[src/rtl/stream_arb_2to1.sv]
// Two-input round-robin stream arbiter with packet-granular locking.
// Drives the 2:1 mux select and registers the winning beat.
module stream_arb_2to1 #(
   parameter int DATA_W = 8
) (
   input  logic              clk,
   input  logic              rst,
   input  logic              a_valid,
   input  logic [DATA_W-1:0] a_data,
   input  logic              a_last,
   output logic              a_ready,
   input  logic              b_valid,
   input  logic [DATA_W-1:0] b_data,
   input  logic              b_last,
   output logic              b_ready,
   output logic              y_valid,
   output logic [DATA_W-1:0] y_data,
   output logic              y_last,
   output logic              y_sel,
   input  logic              y_ready
);

   typedef enum logic [1:0] {
      ST_IDLE   = 2'd0,
      ST_LOCK_A = 2'd1,
      ST_LOCK_B = 2'd2
   } state_t;

   state_t            r_state;
   state_t            w_state_nxt;
   logic              r_prio;
   logic              w_prio_nxt;
   logic              r_y_valid;
   logic [DATA_W-1:0] r_y_data;
   logic              r_y_last;
   logic              r_y_sel;

   logic w_load_en;
   logic w_grant_a;
   logic w_grant_b;
   logic w_acc_a;
   logic w_acc_b;

   assign w_load_en = !r_y_valid || y_ready;

   always_comb begin
      w_grant_a   = 1'b0;
      w_grant_b   = 1'b0;
      w_acc_a     = 1'b0;
      w_acc_b     = 1'b0;
      w_state_nxt = r_state;
      w_prio_nxt  = r_prio;

      case (r_state)
         ST_IDLE: begin
            if (a_valid && (!b_valid || !r_prio))
               w_grant_a = 1'b1;
            else if (b_valid)
               w_grant_b = 1'b1;
         end
         ST_LOCK_A: w_grant_a = 1'b1;
         ST_LOCK_B: w_grant_b = 1'b1;
         default: ;
      endcase

      w_acc_a = w_load_en && w_grant_a && a_valid;
      w_acc_b = w_load_en && w_grant_b && b_valid;

      // prio only moves when a packet completes
      if (w_acc_a) begin
         if (a_last) begin
            w_state_nxt = ST_IDLE;
            w_prio_nxt  = 1'b1;
         end else begin
            w_state_nxt = ST_LOCK_A;
         end
      end else if (w_acc_b) begin
         if (b_last) begin
            w_state_nxt = ST_IDLE;
            w_prio_nxt  = 1'b0;
         end else begin
            w_state_nxt = ST_LOCK_B;
         end
      end
   end

   always_ff @(posedge clk) begin
      if (rst) begin
         r_state <= ST_IDLE;
         r_prio  <= 1'b0;
      end else begin
         r_state <= w_state_nxt;
         r_prio  <= w_prio_nxt;
      end
   end

   always_ff @(posedge clk) begin
      if (rst) begin
         r_y_valid <= 1'b0;
         r_y_data  <= '0;
         r_y_last  <= 1'b0;
         r_y_sel   <= 1'b0;
      end else if (w_load_en) begin
         if (w_acc_a) begin
            r_y_valid <= 1'b1;
            r_y_data  <= a_data;
            r_y_last  <= a_last;
            r_y_sel   <= 1'b0;
         end else if (w_acc_b) begin
            r_y_valid <= 1'b1;
            r_y_data  <= b_data;
            r_y_last  <= b_last;
            r_y_sel   <= 1'b1;
         end else begin
            r_y_valid <= 1'b0;
         end
      end
   end

   assign a_ready = !rst && w_load_en && w_grant_a;
   assign b_ready = !rst && w_load_en && w_grant_b;

   assign y_valid = r_y_valid;
   assign y_data  = r_y_data;
   assign y_last  = r_y_last;
   assign y_sel   = r_y_sel;

endmodule
[config.mk]
export PLATFORM = ihp-sg13g2
export DESIGN_NAME = stream_arb_2to1
export DESIGN_NICKNAME = d
export VERILOG_FILES = /design/src/rtl/stream_arb_2to1.sv
export SDC_FILE = /design/constraint.sdc
export NUM_CORES = 1
export LEC_CHECK = 0
export BUFFER_PORTS_ARGS = -buffer_cell sg13g2_buf_4
export CORE_AREA = 24 24 87 90
export DETAILED_ROUTE_END_ITERATION = 6
export DIE_AREA = 0 0 111 114
export PLACE_DENSITY = 0.67
export SLEW_MARGIN = 25
export SYNTH_ARGS = -nofsm -noshare
export SYNTH_HDL_FRONTEND = slang
export SYNTH_SLANG_ARGS = --single-unit
export TNS_END_PERCENT = 100
[constraint.sdc]
create_clock -name clk -period 1.6 [get_ports clk]
set_input_delay 0.16 -clock clk [delete_from_list [all_inputs] [get_ports clk]]
set_output_delay 0.16 -clock clk [all_outputs]
set_load 0.01 [all_outputs]
; Word level (Yosys, flattened, before mapping)
; Index checks and enable logic that the tools add are counted.
[op_classes]
eq_ne = 3
mux = 21
n_reduce_logical = 19
[ops]
columns = cell, n
row1 = $mux 8, 2
row2 = $mux 1, 14
row3 = $logic_and 1x1->1, 8
row4 = $mux 2, 3
row5 = $logic_not 1->1, 4
row6 = $pmux 1 s2, 2
row7 = $reduce_bool 2->1, 2
row8 = $reduce_and 3->1, 1
row9 = $eq 2x1->1 const B, 1
row10 = $eq 2x2->1 const B, 1
row11 = $logic_not 2->1, 1
row12 = $logic_or 1x1->1, 2
row13 = $ne 2x2->1 const B, 1
row14 = $reduce_and 2->1, 1
[totals]
register_bits = 14
word_cells = 49

; Longest topological paths before layout
; Gate-level depths: netlist of the first run.
[depth]
ltp_word = 9
depth_mapped = 6
ltp_nobuf = 4

; Worst setup path after synthesis of the first run
; No wires, ideal clock.
[synth_timing]
kind = reg2reg
start = register r_state[0]
end = register r_y_data[0] (netlist: y_data[0])
setup_ns = 0.129
t_arrival_ns = 0.716
t_required_ns = 1.471
slack_ns = 0.755
stages_incl_launch_ff = 7
n_path_buf = 2
period_less_slack_ns = 0.845
path_cell_list = dfrbpq_1 nand3b_1 and3_1 buf_8 buf_16 nor4_2 nor4_2
[synth_via]
elab_chain_cells = 6
word_cells_on_any_way = 12
cone_classes = eq/ne: 2 / mux: 3 / reduce/logical: 7
[synth_lines]
columns = element, line_no
row1 = "start, declared", 29  ; state_t r_state;
row2 = "start signal, assigned", 92  ; r_state <= w_state_nxt;
row3 = "$eq 2x1->1, or another cell as far along", 54  ; case (r_state)
row4 = $pmux 1 s2, 54
row5 = $logic_and 1x1->1 (on tied branches) (2 in series), "66, 67"
row6 = $reduce_bool 2->1 (no line), --
row7 = $reduce_and 2->1 (no line), --
row8 = "end signal, assigned", 106  ; r_y_data <= a_data;
row9 = "end signal, assigned", 111  ; r_y_data <= b_data;
row10 = "end, declared", 34  ; logic [DATA_W-1:0] r_y_data;
; Parallel ways exist; a longest one is shown, timed or not.
; A chain may end at the register's enable or synchronous reset.

; Worst setup path in the final report of the first run
[layout_timing]
start = register r_state[0]
end = register r_y_data[1] (netlist: y_data[1])
; Same word-level chain as after synthesis.

==> results of run 1 <==
==> registers in the layout, indices dropped and copies added, names as in the netlist <==
register  cells
y_data        8
y_last        1
r_prio        1
y_sel         1
r_state       2
y_valid       1
==> area by class of cell <==
class	count	area (µm²)	share of cell area [%]
tie	14	102	4.72
clock buffer	3	27.2	1.26
inverter	1	5.44	0.253
multi-input combinational	66	766	35.6
timing repair buffer	43	566	26.3
sequential	14	686	31.9
==> how the worst max path moves through the flow <==
stage	end	slack, ns	cells past startpoint
5_1_grt	r_prio	0.37	5
4_1_cts	y_data[2]	0.45	5
6_report	y_data[1]	0.45	5
3_5_place_dp	y_data[2]	0.44	6
2_1_floorplan	y_data[0]	0.75	6
3_3_place_gp	r_prio	0.49	6
==> per-layer routing <==
layer	track usage (%)	vias to the layer above	share of wire, %
Metal1	-	423	-
Metal2	11.1	344	57
Metal3	6.02	6	42
Metal4	0	0	0.72
Metal5	0	-	0
==> through the flow <==
step	instance area, µm²	setup WS [ns]	hold WS (ns)
2_1_floorplan	1690	0.755	0.218
3_3_place_gp	2120	0.494	0.298
3_5_place_dp	2120	0.442	0.284
4_1_cts	2150	0.455	0.160
5_1_grt	2150	0.368	0.163
6_report	2150	0.454	0.169
==> layout by cell type, fill, tap and decap left out, drive strengths merged, types with 3 or more instances in the layout <==
master / instances
a21oi: 8
buf: 46
dfrbpq: 14
nand2: 4
nand2b: 3
nor2: 19
nor2b: 3
nor4: 21
tiehi: 14
==> worst min-delay path, cell delays in order <==
cell and delay, ns:
buf_4 0.06, nand2_1 0.03, a21oi_1 0.05
==> kinds of logic (layout without fill, tap and decap cells) <==
family / count (synthesis) / in the layout
other cells: 1 / 14
buf+inv: 7 / 47
simple gates: 56 / 56
flops: 14 / 14
compound gates: 10 / 10
==> power by group through the flow <==
stage | Clock [µW] | Sequential [µW] | Combinational [µW]
global placement | 0 | 535 | 191
CTS | 117 | 526 | 193
floorplan | 0 | 539 | 113
finish | 109 | 526 | 189
global route | 131 | 527 | 210
detailed placement | 0 | 537 | 192
==> flow_summary.yaml, run 1 <==
detailed_routing:
  dr.pass1.iters: 4
  route.metal3.wl_um: 1510
  vias_per_cell: 5.48
  route.layer.metal2.wl_um: 2060
  drc: 0
  wl_um: 3600
  avgRoutedWirePerCell_um: 25.5
  first_iter_violations: 94
  num_vias: 773
  antenna_left: 0
  wl_metal4_um: 26
timing:
  rsz0062_at_grt: "no"
  hold_violations: 0
  report.final.slew_viol_count: 0
  tightestPinTransition_ns: 0.225
  max_slew_margin_pct: 91.0
  finalSetupTns_ns: 0
  fanout_violations: 0
  layout_min_cycle_time_ns: 1.15
  skew_ns: 0.00973
  fmax_mhz: 873
  finalSetupViolations: 0
  min_period_over_period_pct: 71.6
die:
  die_w_um: 111
  io_pins: 36
  tap_cells: 0
  die-area_mm2: 0.0127
  die_h_um: 114
  core.rowCount: 16
  initial_utilization_pct: 42.0
  coreArea_mm2: 0.00380
placed_design:
  dp.cells: 138
  gp_congestion: 0.523
  port_buffers: 35
  place.detailed.hpwl_um: 3100
worst_setup_path:
  worstPathRequired_ns: 1.64
  r2r_start: "r_state[0]"
  cp_num_buf_inv: 1
  crit_path_start_kind: "register"
  worstPathMaxFanout: 8
  slowest_stage: "dfrbpq_1"
  r2r_slack_ns: 0.45
  r2r-end: "y_data[1]"
  critPathKind: "register to register"
  cp-startpoint: "r_state[0]"
  slowest_delay_ns: 0.25
  critPathCaptureType: "register"
  rr_worst_depth: 5
  crit_chain: "nand3b_1 > and3_1 > buf_1 > nor4_2 > nor4_2"
  arrival_ns: 1.19
  cpMostUsedCell: "nor4_2"
  crit_family: "simple AND/OR/NAND/NOR gates"
yosys:
  synth_ff_type: "dfrbpq_1"
  ys_types: 25
  muxShareOfSynthArea_pct: 0
  synth_commonest_cells: "19 x nor2_1, 14 x dfrbpq_1, 12 x nor4_2"
  post-synth-top-count-cell: "nor2_1"
  synth_comb_area_leader: "simple AND/OR/NAND/NOR gates"
  netlist_area_mm2: 0.00160
  yosys_warnings: 1
  synth-compound-area-share_pct: 6.59
  yosys.area_share.simple_pct: 41.4
  synth_top_area_cell: "dfrbpq_1"
  synth_area_per_cell_um2: 18.1
  ys_seq_area_share_pct: 43.0
  synthCells: 88
  synth_xor_area_share_pct: 0
  yosysTopAreaCellShare_pct: 43.0
  synth_area_leaders: "dfrbpq_1 43%, nor4_2 16%, nor2_1 8.6%, nor4_1 6.1%, buf_8 4.4%"
  ys_ff_latch: 14
clocking:
  hold_buffers: 0
  cts_tree: "done"
  cts.path.max_buffers: 2
  clock_sinks: 14
  path_clk_slew_ns: 0.07
  cts_resized: 0
  postCtsSetupBuffers: 0
  numCtsBuffers: 3
  clock_latency_ns: 0.18
  root_buffer: "buf_2"
  h-tree-depth: 1
finish:
  diodes: 0
  area_growth_syn_to_layout_pct: 34.8
  finish.utilization_pct: 56.6
  finalNetCount: 166
  instances_no_fill: 141
  drive_gt1_share_pct: 39.0
  fillers: 218
global_routing:
  grt_use_total_pct: 4.12
  grt_overflow_total: 0
  grt_pass1_wl_um: 5640
  grt_pass1_vias: 823
  antenna_found_initial: 0
  grt_start_max_net_pins: 9
pwr:
  share_seq_of_total_power_pct: 63.8
  p_int_uw: 648
  p_comb_share_pct: 23.0
  swShare_pct: 21.4
  power.leakage_uw: 0.114
  power.total_uw: 825
  peakVddDrop_mv: 2.29
  power_frac_clock_pct: 13.2
  cellPowerDensity_mw_per_mm2: 383
  power.switching_uw: 176
run:
  cap_violations: 0
min_path:
  hold_class: "input port to register"
  worstHoldStart: "a_last"
  min_to: "r_prio"
  whs_path_depth: 3
status:
  status: "finished, final reports clean"
(Power assumes the default switching activity.)
==> run 2: changes to the inputs <==
Settings changed: PLACE_DENSITY 0.67 to 0.7.
Clock period 1.6 ns to 1 ns, I/O delays scaled along.
==> run 2 against run 1 <==
Net effect:
- sequential share of layout area shrank 2.4 points
- non-clock buffer count grew 13
- design area grew 9.3%
- routed wire length grew 4.7%
- clock power grew 61%
- core utilization grew 5.2 points
- critical endpoint is now a_ready
- largest power group unchanged
==> flow_summary.yaml, run 2 (synthesis gave the netlist of run 1 again) <==
status:
  status: "finished, final reports clean"
worst_setup_path:
  critPathKind: "register to output pin"
  worstPathMaxFanout: 5
  crit_chain: "nor2b_2 > buf_8 > nor4_2 > buf_4"
  slowest_stage: "dfrbpq_2"
  crit_path_start_kind: "register"
  slowest_delay_ns: 0.21
  worstPathRequired_ns: 0.90
  critPathCaptureType: "output pin"
  arrival_ns: 0.83
global_routing:
  grt_pass1_vias: 866
  grt_use_total_pct: 4.09
  grt_overflow_total: 0
  grt_start_max_net_pins: 9
  grt_pass1_wl_um: 5640
  antenna_found_initial: 0
pwr:
  cellPowerDensity_mw_per_mm2: 588
  power.leakage_uw: 0.107
  peakVddDrop_mv: 2.85
die:
  initial_utilization_pct: 42.0
  coreArea_mm2: 0.00380
  die_h_um: 114
  io_pins: 36
  die-area_mm2: 0.0127
  tap_cells: 0
  die_w_um: 111
  core.rowCount: 16
clocking:
  path_clk_slew_ns: 0.08
  numCtsBuffers: 3
  root_buffer: "buf_2"
  h-tree-depth: 1
  hold_buffers: 0
  clock_latency_ns: 0.18
  cts_tree: "done"
  clock_sinks: 14
  cts.path.max_buffers: 2
timing:
  hold_violations: 0
  fanout_violations: 0
  skew_ns: 0.00699
  report.final.slew_viol_count: 0
  finalSetupViolations: 0
  fmax_mhz: 1080
  max_slew_margin_pct: 91.0
  worst_slack_ns: 0.0700
  layout_min_cycle_time_ns: 0.930
  tightestPinTransition_ns: 0.226
  min_period_over_period_pct: 93.0
run:
  cap_violations: 0
finish:
  final_common_cell: "buf_4"
  finalNetCount: 179
  drive_gt1_share_pct: 46.8
  area_growth_syn_to_layout_pct: 47.3
  layout_common_cells: "36 x buf_4, 19 x nor2_1, 15 x nor4_2, 14 x tiehi, 13 x buf_1"
  diodes: 0
  instances_no_fill: 154
  finish.utilization_pct: 61.8
  largest_reg_flops: 8
placed_design:
  place.detailed.hpwl_um: 3050
  gp_congestion: 0.542
  port_buffers: 35
  place_ws_ns: 0.0439
  dp.cells: 142
detailed_routing:
  wl_um: 3770
  dr.pass1.iters: 3
  avgRoutedWirePerCell_um: 24.5
  vias_per_cell: 5.27
  first_iter_violations: 30
  antenna_left: 0
  num_vias: 811
  drc: 0
min_path:
  hold_class: "input port to register"
## run 2: cell count changes in the layout (fill, tap and decap cells not counted)
| cell | delta |
|---|---|
| buf_1 | +5 |
| buf_2 | +4 |
| dfrbpq_1 | -4 |
| dfrbpq_2 | +4 |
| buf_8 | +3 |
| nor4_1 | -3 |
| nor4_2 | +3 |
| and2_1 | -1 |
| and2_2 | +1 |
| and3_1 | -1 |
| and3_2 | +1 |
| buf_4 | +1 |
## run 2: per-stage QoR
step	setup TNS, ns	hold slack [ns]	total power [µW]	cell area (µm²)
final	0	0.0879	1380	2350
after global routing	-0.0100	0.0695	1450	2350
after CTS	-0.00854	0.0680	1350	2210
after detailed placement	0	0.269	1180	2180
after global placement	0	0.268	1180	2180
after floorplan	0	0.158	1040	1690
## run 2: final timing paths
check             slack, ns     from  cells after the start         to
setup / recovery       0.07  y_valid                      4    a_ready
hold / removal         0.09      rst                      2  y_data[7]
setup reg to reg       0.08  y_valid                      6  y_data[1]
hold reg to reg        0.30    y_sel                      2      y_sel
## run 2: timing repair
item | in CTS | in global routing
endpoints found under the setup margin | 2 | 11
resized for setup | 1 | 13
setup buffers | 0 | 9
pin swaps | 0 | 1
## run 2: final cells by class
| type | instances | area, µm² |
|---|---|---|
| inverter | 1 | 5.44 |
| fill | 204 | 1450 |
| sequential | 14 | 693 |
| timing repair buffer | 56 | 724 |
| clock buffer | 3 | 27.2 |
| multi-input combinational | 66 | 800 |
| tie | 14 | 102 |
## run 2: critical path: cells and delay by family (launching register included)
| family | cells | cell delay [ns] |
|---|---|---|
| and+or+nand+nor | 2 | 0.22 |
| buffers and inverters | 2 | 0.22 |
| DFF | 1 | 0.21 |
## run 2: layer usage
layer | wire length, µm | track usage (%) | vias up
Metal3 | 1490 | 5.94 | 7
Metal4 | 50 | 0 | 0
Metal5 | 0 | 0 | -
Metal1 | - | - | 447
Metal2 | 2230 | 11.1 | 357
## run 2: power breakdown
group,total (µW),internal [µW],switching [µW]
Sequential,845,822,22.8
Combinational,360,199,161
Clock,176,60.7,115
